--- config.mk ---
export PLATFORM = asap7
export DESIGN_NAME = input_debouncer
export DESIGN_NICKNAME = d
export VERILOG_FILES = /design/src/rtl/input_debouncer.sv
export SDC_FILE = /design/constraint.sdc
export NUM_CORES = 1
export LEC_CHECK = 0
export BUFFER_PORTS_ARGS = -buffer_cell BUFx2_ASAP7_75t_R
export CORE_MARGIN = 1.2
export CORE_UTILIZATION = 60
export CORNER = TC
export CTS_CLUSTER_SIZE = 24
export DETAILED_ROUTE_END_ITERATION = 7
export GPL_ROUTABILITY_DRIVEN = 0
export PLACE_DENSITY = 0.84
export REMOVE_ABC_BUFFERS = 1
export SLEW_MARGIN = 20
export SYNTH_ARGS = -nofsm -noshare
export SYNTH_HDL_FRONTEND = slang
export SYNTH_SLANG_ARGS = --single-unit
--- constraint.sdc ---
# times in ps, capacitances in fF
create_clock -name clk -period 580 [get_ports clk]
set_input_delay 145 -clock clk [delete_from_list [all_inputs] [get_ports clk]]
set_output_delay 145 -clock clk [all_outputs]
set_load 5 [all_outputs]
--- src/rtl/input_debouncer.sv ---
// Purpose : synchronise one bouncy asynchronous input and accept a level change only
//           after DEBOUNCE_CYCLES consecutive synchronised samples agree; emit edge pulses.
// Latency : clean step first sampled at edge 1 moves clean_out at edge SYNC_STAGES+DEBOUNCE_CYCLES.
// Backpressure: none; free-running, consumes one raw sample per clock.
//
// Ports:
//   clk           single clock, all logic on posedge
//   reset_n       asynchronous active-low reset
//   raw_in        asynchronous raw input (pin/switch)
//   glitch_clr    synchronous clear of glitch_count (wins over a simultaneous glitch)
//   clean_out     debounced level (registered)
//   rise_pulse    one-cycle pulse on accepted 0->1 change
//   fall_pulse    one-cycle pulse on accepted 1->0 change
//   glitch_count  saturating count of rejected level changes
module input_debouncer #(
    parameter int SYNC_STAGES     = 2,
    parameter int DEBOUNCE_CYCLES = 4,
    parameter int GLITCH_W        = 8
) (
    input  logic                clk,
    input  logic                reset_n,
    input  logic                raw_in,
    input  logic                glitch_clr,
    output logic                clean_out,
    output logic                rise_pulse,
    output logic                fall_pulse,
    output logic [GLITCH_W-1:0] glitch_count
);

    localparam int CNT_W = $clog2(DEBOUNCE_CYCLES + 1);
    localparam logic [CNT_W-1:0]    CNT_ONE  = CNT_W'(1);
    localparam logic [CNT_W-1:0]    CNT_LAST = CNT_W'(DEBOUNCE_CYCLES - 1);
    localparam logic [GLITCH_W-1:0] GC_ONE   = GLITCH_W'(1);
    localparam logic [GLITCH_W-1:0] GC_MAX   = {GLITCH_W{1'b1}};

    typedef enum logic [1:0] {
        LOW      = 2'd0,
        RISE_CHK = 2'd1,
        HIGH     = 2'd2,
        FALL_CHK = 2'd3
    } state_t;

    logic [SYNC_STAGES-1:0] sync_q;
    logic                   sync_in;

    state_t                 state_q, state_d;
    logic [CNT_W-1:0]       cnt_q, cnt_d;
    logic                   clean_q, clean_d;
    logic                   rise_q, rise_d;
    logic                   fall_q, fall_d;
    logic [GLITCH_W-1:0]    glitch_q, glitch_d;
    logic                   glitch_evt;

    // Synchroniser chain: raw_in enters at bit 0, sync_in is the oldest stage.
    always_ff @(posedge clk or negedge reset_n) begin
        if (!reset_n) begin
            sync_q <= '0;
        end else begin
            sync_q <= {sync_q[SYNC_STAGES-2:0], raw_in};
        end
    end

    assign sync_in = sync_q[SYNC_STAGES-1];

    always_ff @(posedge clk or negedge reset_n) begin
        if (!reset_n) begin
            state_q  <= LOW;
            cnt_q    <= '0;
            clean_q  <= 1'b0;
            rise_q   <= 1'b0;
            fall_q   <= 1'b0;
            glitch_q <= '0;
        end else begin
            state_q  <= state_d;
            cnt_q    <= cnt_d;
            clean_q  <= clean_d;
            rise_q   <= rise_d;
            fall_q   <= fall_d;
            glitch_q <= glitch_d;
        end
    end

    // Entering a CHK state already counts the first sample at the new level,
    // so acceptance happens when the DEBOUNCE_CYCLES-th agreeing sample arrives.
    always_comb begin
        state_d    = state_q;
        cnt_d      = cnt_q;
        clean_d    = clean_q;
        rise_d     = 1'b0;
        fall_d     = 1'b0;
        glitch_evt = 1'b0;
        case (state_q)
            LOW: begin
                clean_d = 1'b0;
                if (sync_in) begin
                    state_d = RISE_CHK;
                    cnt_d   = CNT_ONE;
                end
            end
            RISE_CHK: begin
                if (!sync_in) begin
                    state_d    = LOW;
                    cnt_d      = '0;
                    glitch_evt = 1'b1;
                end else if (cnt_q == CNT_LAST) begin
                    state_d = HIGH;
                    cnt_d   = '0;
                    clean_d = 1'b1;
                    rise_d  = 1'b1;
                end else begin
                    cnt_d = cnt_q + CNT_ONE;
                end
            end
            HIGH: begin
                clean_d = 1'b1;
                if (!sync_in) begin
                    state_d = FALL_CHK;
                    cnt_d   = CNT_ONE;
                end
            end
            FALL_CHK: begin
                if (sync_in) begin
                    state_d    = HIGH;
                    cnt_d      = '0;
                    glitch_evt = 1'b1;
                end else if (cnt_q == CNT_LAST) begin
                    state_d = LOW;
                    cnt_d   = '0;
                    clean_d = 1'b0;
                    fall_d  = 1'b1;
                end else begin
                    cnt_d = cnt_q + CNT_ONE;
                end
            end
            default: begin
                state_d = LOW;
                cnt_d   = '0;
                clean_d = 1'b0;
            end
        endcase
    end

    // Clear has priority; otherwise count rejected changes and stick at all-ones.
    always_comb begin
        glitch_d = glitch_q;
        if (glitch_clr) begin
            glitch_d = '0;
        end else if (glitch_evt && (glitch_q != GC_MAX)) begin
            glitch_d = glitch_q + GC_ONE;
        end
    end

    assign clean_out    = clean_q;
    assign rise_pulse   = rise_q;
    assign fall_pulse   = fall_q;
    assign glitch_count = glitch_q;

endmodule
==> flow_summary_export.csv, run 1 <==
group,metric,value,unit
synthesis,yosysTopAreaCell,"DFFASRHQNx1",
die,rows,16,
worst_setup_path,crit_path_start_kind,"flop",
run,drv_cap,0,
clock_tree,postCtsSetupBuffers,0,
clock_tree,clk_pin_slew,31,ps
sta,rsz0062_at_grt,"no",
route,wl,207,µm
finish,area_growth,21.5,%
finish,insertedDiodeCount,0,
worst_setup_path,worstSetupPathType,"flop to primary output",
synthesis,synth_area_per_cell,0.148,µm²
sta,finalHoldViolCount,0,
die,io_pins,15,
placement,place_hpwl,157,µm
clock_tree,cts.sinks,18,
sta,finalCritPeriodShare,58.1,%
clock_tree,clock_latency,46,ps
finish,final_cell_area,16.1,µm²
synthesis,synth-seq-cells,18,
sta,fin_tns_setup,0,ps
die,die_x,7.11,µm
synthesis,synthTopCellsByArea,"DFFASRHQNx1 (51%), INVx1 (5.6%), AND3x1 (5.3%)",
pwr,ir_worst_vdd,2.34,mV
sta,drv_slew,0,
sta,min_period,337,ps
clock_tree,cts.htree.levels,1,
synthesis,ys_types,24,
run_status,status,"finished, final reports clean",
global_route,grt_pass1_wl,358,µm
synthesis,async_flop_share,100,%
synthesis,yosysSeqAreaShare,51.4,%
global_route,grt-ovfl-total,0,
route,via_per_inst,5.90,
synthesis,syn-cell-area,13.3,µm²
sta,max_slew_margin,75.4,%
worst_setup_path,crit_chain,"INVx1 > BUFx2",
pwr,power_density,7130,nW/µm²
die,coreArea,20.1,µm²
synthesis,synth_flop_cell,"DFFASRHQNx1",
finish,final_nets,128,
route,first_pass_iters,2,
finish,fillers,96,
route,drt-initial-drc-count,65,
min_path,hp-class,"flop to flop",
worst_setup_path,arrival,192,ps
route,dr_wl_m4,17,µm
clock_tree,cts_buffers,3,
sta,finalSetupViolCount,0,
worst_setup_path,cp.required,435,ps
route,detail-route-antenna-nets,0,
sta,fin_hold_ws,50.1,ps
finish,final_cell_mix,"DFFASRHQNx1 (18), TIEHIx1 (18), INVx1 (17), BUFx2 (17), AND3x1 (8)",
route,vias,914,
route,wl_m3,104,µm
route,drcViolationCount,0,
synthesis,synthCells,90,
sta,skew,3.22,ps
clock_tree,cts_tree,"done",
die,die-area,50.5,µm²
global_route,grt_start_max_net_pins,19,
sta,worst_slew_pin_slew,78.8,ps
worst_setup_path,endpoint_kind,"primary output",
global_route,grt_pass1_vias,807,
worst_setup_path,slowest_delay,79,ps
sta,clock.fmax,2.97,GHz
placement,portBuffers,14,
pwr,finalPower,0.115,mW
die,initial_utilization,66.2,%
worst_setup_path,slowest_stage,"DFFASRHQNx1",
route,wl_m2,78,µm
route,wire_per_inst,1.34,µm
clock_tree,clockBufferDepth,2,
synthesis,yosys_warnings,1,
pwr,leakagePower,10.1,nW
clock_tree,postCtsHoldBufs,0,
clock_tree,post_cts_resize_count,0,
worst_setup_path,cp_max_fo,4,
finish,final_layout_size_suffix_gt1_share,24.4,%
clock_tree,cts_root_buf,"BUFx2",
synthesis,yosys.area.top_type_share,51.4,%
global_route,grt.total_usage,5.65,%
placement,placed_area,15.7,µm²
die,fp.dieH,7.11,µm
## per-layer routing
metal,GRT usage (%),share of wire [%]
M5,2.39,2.9
M7,0,0
M4,2.67,8.2
M3,10.4,50
M2,12.4,38
M6,0,0
## cells in the mapped netlist, types with 2 or more instances
master / n
DFFASRHQNx1: 18
AND3x1: 8
OR4x1: 2
INVx1: 17
XNOR2x2: 2
OA21x2: 4
NOR2x1: 7
NAND3x1: 2
AO21x1: 7
NAND2x1: 5
AND5x1: 2
OA211x2: 2
AND2x2: 2
NOR3x1: 2
## per-stage QoR
step | utilization (%) | instances | setup WS [ps]
global placement | 78.5 | 151 | 301
finish | 80.5 | 155 | 243
global route | 80.5 | 155 | 234
detailed placement | 78.5 | 151 | 298
floorplan | - | 105 | 312
CTS | 80.5 | 155 | 242
## cell type report
type / instances / area (µm²) / share of cell area, %
sequential: 18 / 6.82 / 42.3
multi-input combinational: 52 / 5.44 / 33.7
timing repair buffer: 14 / 1.02 / 6.32
tap: 32 / 0.933 / 5.78
tie: 18 / 0.787 / 4.88
inverter: 17 / 0.744 / 4.61
clock buffer: 4 / 0.394 / 2.44
## critical path: cells and delay by family (launching register included)
kind	cells	cell delay, ps
buf+inv	2	67
flops	1	79
## power by group
group          internal [mW]  total (mW)  switching, mW
Combinational         0.0200      0.0461         0.0261
Sequential            0.0361      0.0465         0.0104
Clock                 0.0111      0.0225         0.0114
## state kept, by name (all words and copies together), names as in the netlist
name and flops:
fall_pulse 1, state_q 2, glitch_count 8, sync_q 2
clean_out 1, cnt_q 3, rise_pulse 1
## final timing paths
check	end	slack [ps]	cells after the start	start
min in group asynchronous	state_q[1]$_DFFE_PN0P_	100	1	reset_n
worst max-delay path	glitch_count[3]	243	2	glitch_count[3]$_DFFE_PN0P_
worst max register to register	glitch_count[3]$_DFFE_PN0P_	292	4	state_q[1]$_DFFE_PN0P_
max in group asynchronous	rise_pulse$_DFF_PN0_	455	1	reset_n
worst min register to register	sync_q[1]$_DFF_PN0_	50	1	sync_q[0]$_DFF_PN0_
worst min-delay path	sync_q[1]$_DFF_PN0_	50	1	sync_q[0]$_DFF_PN0_
## cell families after synthesis
| kind of cell | synth area share (%) |
|---|---|
| AND/OR/NAND/NOR | 24.9 |
| buffers and inverters | 7.35 |
| flip-flops | 51.4 |
| AO/OA/AOI/OAI | 12.3 |
| XOR/XNOR | 3.73 |
| other | 0.329 |
No activity file was read; power rests on OpenSTA's default activity.
==> inputs of run 2 (changes only) <==
--- a/config.mk
+++ b/config.mk
@@ -5,14 +5,15 @@
 export SDC_FILE = /design/constraint.sdc
 export NUM_CORES = 1
 export LEC_CHECK = 0
+export ABC_AREA = 1
 export BUFFER_PORTS_ARGS = -buffer_cell BUFx2_ASAP7_75t_R
 export CORE_MARGIN = 1.2
-export CORE_UTILIZATION = 60
+export CORE_UTILIZATION = 52
 export CORNER = TC
 export CTS_CLUSTER_SIZE = 24
 export DETAILED_ROUTE_END_ITERATION = 7
 export GPL_ROUTABILITY_DRIVEN = 0
-export PLACE_DENSITY = 0.84
+export PLACE_DENSITY = 0.77
 export REMOVE_ABC_BUFFERS = 1
 export SLEW_MARGIN = 20
 export SYNTH_ARGS = -nofsm -noshare
==> constraint.sdc (replaced) <==
# times in ps, capacitances in fF
create_clock -name clk -period 309 [get_ports clk]
set_input_delay 77.25 -clock clk [delete_from_list [all_inputs] [get_ports clk]]
set_output_delay 77.25 -clock clk [all_outputs]
set_load 5 [all_outputs]
==> run 2 against run 1 <==
Effect of this change:
- clock power is 89% higher
- combinational power grew to 2.5 times the previous value
- worst hold slack worse by 22 ps
- die area is 24% higher
- critical path depth stayed put
- non-clock buffer count stayed put
- worst setup slack worse by 210 ps
- cell area is 18% higher
- clock skew is 1.3 ps higher
- first-iteration DRC count is 69% lower
- largest cell class is now multi-input combinational cells
- highest routed layer unchanged
==> flow_summary_export.csv, run 2 <==
group,metric,value,unit
pwr,finalPower,0.252,mW
placement,portBuffers,14,
worst_setup_path,worstReg2RegEnd,"glitch_count[2]$_DFFE_PN0P_",
worst_setup_path,worstSetupPathType,"flop to primary output",
die,initial_utilization,56.5,%
die,io_pins,15,
clock_tree,cts_buffers,3,
global_route,grt_start_max_net_pins,19,
worst_setup_path,cp.required,232,ps
worst_setup_path,crit_chain,"INVx1 > BUFx2",
pwr,power_density,13200,nW/µm²
route,vias,998,
finish,final_layout_size_suffix_gt1_share,22.4,%
worst_setup_path,slowest_delay,87,ps
route,via_per_inst,5.25,
placement,dp_cells,186,
die,rows,19,
die,fp.dieH,7.92,µm
sta,clock.fmax,3.61,GHz
finish,fillers,166,
finish,final_cells,190,
sta,min_period,277,ps
route,detail-route-antenna-nets,0,
global_route,grt-ovfl-total,0,
pwr,leakagePower,11.8,nW
global_route,grt_pass1_wl,418,µm
placement,place_hpwl,191,µm
worst_setup_path,crit_path_start_kind,"flop",
synthesis,synthCells,117,
synthesis,synth-seq-cells,18,
clock_tree,cts_root_buf,"BUFx2",
min_path,hp-class,"input pin to flop",
die,coreArea,28.0,µm²
finish,largest_register_ffs,8,
sta,skew,4.52,ps
synthesis,ys_types,19,
clock_tree,cts.sinks,18,
sta,finalCritPeriodShare,89.7,%
synthesis,async_flop_share,100,%
worst_setup_path,slowest_stage,"DFFASRHQNx1",
worst_setup_path,arrival,200,ps
finish,insertedDiodeCount,0,
synthesis,synth_area_per_cell,0.135,µm²
clock_tree,clk_pin_slew,33,ps
synthesis,yosys.area.top_type_share,43.1,%
worst_setup_path,rr_worst_depth,6,
sta,finalHoldViolCount,0,
sta,max_slew_margin,71.7,%
die,die_x,7.92,µm
clock_tree,clockBufferDepth,2,
finish,final_core_util,68.2,%
clock_tree,clock_latency,46,ps
synthesis,yosysSeqAreaShare,43.1,%
sta,fin_tns_setup,0,ps
sta,rsz0062_at_grt,"no",
sta,fin_hold_ws,28.0,ps
finish,area_growth,20.6,%
clock_tree,cts_tree,"done",
route,drt-initial-drc-count,20,
synthesis,yosysTopAreaCell,"DFFASRHQNx1",
clock_tree,cts.htree.levels,1,
worst_setup_path,cp_max_fo,4,
min_path,hold_path_depth,1,
finish,final_nets,157,
route,first_pass_iters,2,
synthesis,synth.top_cells.by_count,"NAND2x1 (20), NOR2x1 (20), DFFASRHQNx1 (18), INVx1 (18), OAI21x1 (9)",
worst_setup_path,rrSetupSlack,55,ps
synthesis,synth_flop_cell,"DFFASRHQNx1",
clock_tree,postCtsHoldBufs,0,
sta,finalSetupViolCount,0,
min_path,hp-start,"raw_in",
clock_tree,postCtsSetupBuffers,0,
sta,worst_slew_pin_slew,90.5,ps
worst_setup_path,endpoint_kind,"primary output",
synthesis,synthTopCellsByArea,"DFFASRHQNx1 (43%), NAND2x1 (11%), NOR2x1 (11%)",
sta,drv_slew,0,
run_status,status,"finished, final reports clean",
run,drv_cap,0,
route,wire_per_inst,1.25,µm
clock_tree,post_cts_resize_count,0,
global_route,grt.total_usage,5.32,%
synthesis,yosys_warnings,1,
global_route,grt_pass1_vias,976,
worst_setup_path,crit_end,"glitch_count[0]",
route,drcViolationCount,0,
route,wl,238,µm
worst_setup_path,cp-startpoint,"glitch_count[0]$_DFFE_PN0P_",
finish,final_cell_mix,"NOR2x1 (20), NAND2x1 (20), INVx1 (18), DFFASRHQNx1 (18), TIEHIx1 (18)",
pwr,ir_worst_vdd,8.34,mV
synthesis,syn-cell-area,15.8,µm²
die,die-area,62.6,µm²
worst_setup_path,rr_startpoint,"glitch_count[0]$_DFFE_PN0P_",
## run 2: changes by cell type after synthesis, moves of 3 or more
cell     previous run  this run
NAND2x1             5        20
AO21x1              7         4
AOI21x1             1         6
XOR2x2              0         3
NOR2x2              0         4
OAI21x1             1         9
NOR2x1              7        20
AND3x1              8         2
## run 2: layout make-up
type | count | area (µm²) | share of cell area (%)
multi-input combinational | 79 | 8.11 | 42.5
sequential | 18 | 6.82 | 35.8
tap | 38 | 1.11 | 5.81
timing repair buffer | 14 | 1.02 | 5.35
inverter | 19 | 0.846 | 4.43
tie | 18 | 0.787 | 4.13
clock buffer | 4 | 0.394 | 2.06
## run 2: kinds of logic (layout without fill, tap and decap cells)
logic type,count (synthesis),after routing,share of synthesized area (%)
flip-flops,18,18,43.1
XOR/XNOR,4,4,4.06
other,1,18,0.276
buffers and inverters,19,37,5.35
AND/OR/NAND/NOR,54,54,32.6
AO/OA/AOI/OAI,21,21,14.6
## run 2: through the flow
stage	cell area (µm²)	setup WS, ps
floorplan	16.6	71.6
global placement	18.7	64.1
detailed placement	18.7	56.5
CTS	19.1	31.7
global route	19.1	23.6
finish	19.1	32.0
## run 2: layer usage
metal	up-vias	wire (µm)	global-route usage, %	share of wire (%)
M1	409	-	-	-
M2	537	98	12.1	41
M7	-	0	0	0
M4	9	23	1.98	9.7
M6	0	0	0	0
M5	0	7	2.10	2.9
M3	43	108	10.0	45
## run 2: power by group
group | internal, mW | total (mW) | switching (mW)
Clock | 0.0209 | 0.0426 | 0.0217
Combinational | 0.0448 | 0.117 | 0.0723
Sequential | 0.0720 | 0.0922 | 0.0202
## run 2: how the worst min path moves through the flow
stage / to
final: sync_q[0]$_DFF_PN0_
after floorplan: sync_q[1]$_DFF_PN0_
after global routing: sync_q[0]$_DFF_PN0_
after detailed placement: sync_q[1]$_DFF_PN0_
after CTS: sync_q[0]$_DFF_PN0_
after global placement: sync_q[1]$_DFF_PN0_
## run 2: worst max-delay path, delay by kind of cell, from the launching register on
kind | cells | cell delay, ps
flip-flops | 1 | 87
buffers and inverters | 2 | 65
==> inputs of run 3 (changes only) <==
--- a/config.mk
+++ b/config.mk
@@ -7,7 +7,7 @@
 export LEC_CHECK = 0
 export ABC_AREA = 1
 export BUFFER_PORTS_ARGS = -buffer_cell BUFx2_ASAP7_75t_R
-export CORE_MARGIN = 1.2
+export CORE_MARGIN = 1
 export CORE_UTILIZATION = 52
 export CORNER = TC
 export CTS_CLUSTER_SIZE = 24
==> run 3 against run 2 <==
Effect of this change:
- clock skew is 1.0 ps lower
- global-route usage rose by 0.38 points
- worst hold slack got worse by 1.3 ps
- maximum frequency is 0.71% higher
- non-clock buffer count unchanged
- sequential power barely moved
- final cell count increased by 1.1%
- critical path type unchanged
==> flow_summary_export.csv, run 3 (synthesis gave the netlist of run 2 again) <==
group,metric,value,unit
run_status,status,"finished, final reports clean",
clock_tree,cts_tree,"done",
placement,portBuffers,14,
pwr,pwr-share-comb,46.8,%
die,die_x,7.52,µm
worst_setup_path,cp_max_fo,4,
finish,fillers,160,
die,die-area,56.5,µm²
global_route,grt-ovfl-total,0,
route,wl_m2,92,µm
route,wire_per_inst,1.27,µm
finish,multi_input_area,8.11,µm²
route,wl_m3,122,µm
clock_tree,cts.htree.levels,1,
clock_tree,cts_buffers,3,
pwr,power_density,13200,nW/µm²
route,detail-route-antenna-nets,0,
clock_tree,postCtsHoldBufs,0,
die,io_pins,15,
finish,insertedDiodeCount,0,
die,rows,20,
route,drcViolationCount,0,
pwr,p_switching,0.115,mW
finish,largest_register_ffs,8,
route,via_per_inst,5.34,
worst_setup_path,arrival,198,ps
sta,fin_tns_setup,0,ps
route,wl,244,µm
sta,min_period,275,ps
pwr,p_seq_share,36.4,%
sta,finalSetupViolCount,0,
finish,seq_area,6.82,µm²
pwr,ir_worst_vdd,8.43,mV
pwr,power.share.clock,16.9,%
die,fp.dieH,7.52,µm
finish,final_nets,157,
clock_tree,clock_latency,45,ps
placement,place_ws,58.9,ps
worst_setup_path,cp.required,232,ps
clock_tree,cts_root_buf,"BUFx2",
sta,finalCritPeriodShare,89.0,%
route,drt-initial-drc-count,47,
route,dr_wl_m4,22,µm
finish,final_cell_mix,"NOR2x1 (20), NAND2x1 (20), INVx1 (18), DFFASRHQNx1 (18), TIEHIx1 (18)",
sta,finalHoldViolCount,0,
worst_setup_path,worstSetupPathType,"flop to primary output",
global_route,grt_start_max_net_pins,19,
route,vias,1025,
sta,max_slew_margin,70.4,%
clock_tree,clk_pin_slew,32,ps
placement,place_hpwl,193,µm
worst_setup_path,endpoint_kind,"primary output",
die,coreArea,29.5,µm²
sta,drv_slew,0,
clock_tree,post_cts_resize_count,0,
sta,skew,3.47,ps
finish,final_layout_size_suffix_gt1_share,22.4,%
clock_tree,cts.sinks,18,
sta,clock.fmax,3.64,GHz
worst_setup_path,crit_path_start_kind,"flop",
finish,area_growth,21.0,%
pwr,leakagePower,11.8,nW
placement,dp_cells,188,
clock_tree,clockBufferDepth,2,
die,initial_utilization,53.7,%
clock_tree,postCtsSetupBuffers,0,
run,drv_cap,0,
finish,final_cells,192,
sta,final.setup.worst_slack,33.9,ps
pwr,switching_share,45.5,%
min_path,hp-class,"input pin to flop",
sta,rsz0062_at_grt,"no",
global_route,grt_pass1_vias,976,
route,first_pass_iters,2,
sta,fin_hold_ws,26.7,ps
sta,worst_slew_pin_slew,94.7,ps
pwr,internal_power,0.138,mW
global_route,grt.total_usage,5.71,%
global_route,grt_pass1_wl,424,µm
==> run 3: cell counts in the layout (fill, tap and decap cells not counted) <==
No cell type changed its count.
==> run 3: layout make-up <==
| class | instances | share of cell area (%) |
|---|---|---|
| clock buffers | 4 | 2.06 |
| repair buffers | 14 | 5.33 |
| inverters | 19 | 4.42 |
| tie cells | 18 | 4.11 |
| well taps | 40 | 6.09 |
| flip-flops and latches | 18 | 35.6 |
| multi-input cells | 79 | 42.3 |
==> run 3: path summary, 6_finish.rpt <==
kind / from / end / slack [ps] / cells past startpoint
min in group asynchronous: reset_n / clean_out$_DFFE_PN0P_ / 35 / 1
hold reg to reg: sync_q[0]$_DFF_PN0_ / sync_q[1]$_DFF_PN0_ / 45 / 1
hold / removal: raw_in / sync_q[0]$_DFF_PN0_ / 27 / 1
setup reg to reg: glitch_count[0]$_DFFE_PN0P_ / glitch_count[2]$_DFFE_PN0P_ / 58 / 6
setup / recovery: glitch_count[0]$_DFFE_PN0P_ / glitch_count[0] / 34 / 2
max in group asynchronous: reset_n / glitch_count[2]$_DFFE_PN0P_ / 252 / 1
==> run 3: power groups by stage <==
stage / Clock (mW) / Combinational, mW / Sequential (mW)
after floorplan: 0 / 0.101 / 0.0917
after global placement: 0 / 0.117 / 0.0934
after detailed placement: 0 / 0.118 / 0.0937
after CTS: 0.0432 / 0.119 / 0.0919
after global routing: 0.0450 / 0.124 / 0.0930
final: 0.0426 / 0.118 / 0.0919
==> run 3: routing by layer <==
metal / GRT usage [%] / part of all wire, % / vias to the layer above
M7: 0 / 0 / -
M6: 0 / 0 / 0
M5: 2.13 / 2.9 / 0
M4: 1.58 / 9.0 / 10
M3: 11.1 / 50 / 47
M2: 13.1 / 38 / 559
M1: - / - / 409
==> run 3: metrics by stage <==
step           utilization, %  instance area (µm²)  total power, mW
2_1_floorplan               -                 16.6            0.192
3_3_place_gp             63.7                 18.7            0.211
3_5_place_dp             63.7                 18.7            0.212
4_1_cts                  65.0                 19.1            0.254
5_1_grt                  65.0                 19.1            0.262
6_report                 65.0                 19.1            0.253
==> run 3: worst max-delay path, cell delays in order (launching register included) <==
cell and delay [ps]:
DFFASRHQNx1 86, INVx1 31, BUFx2 35
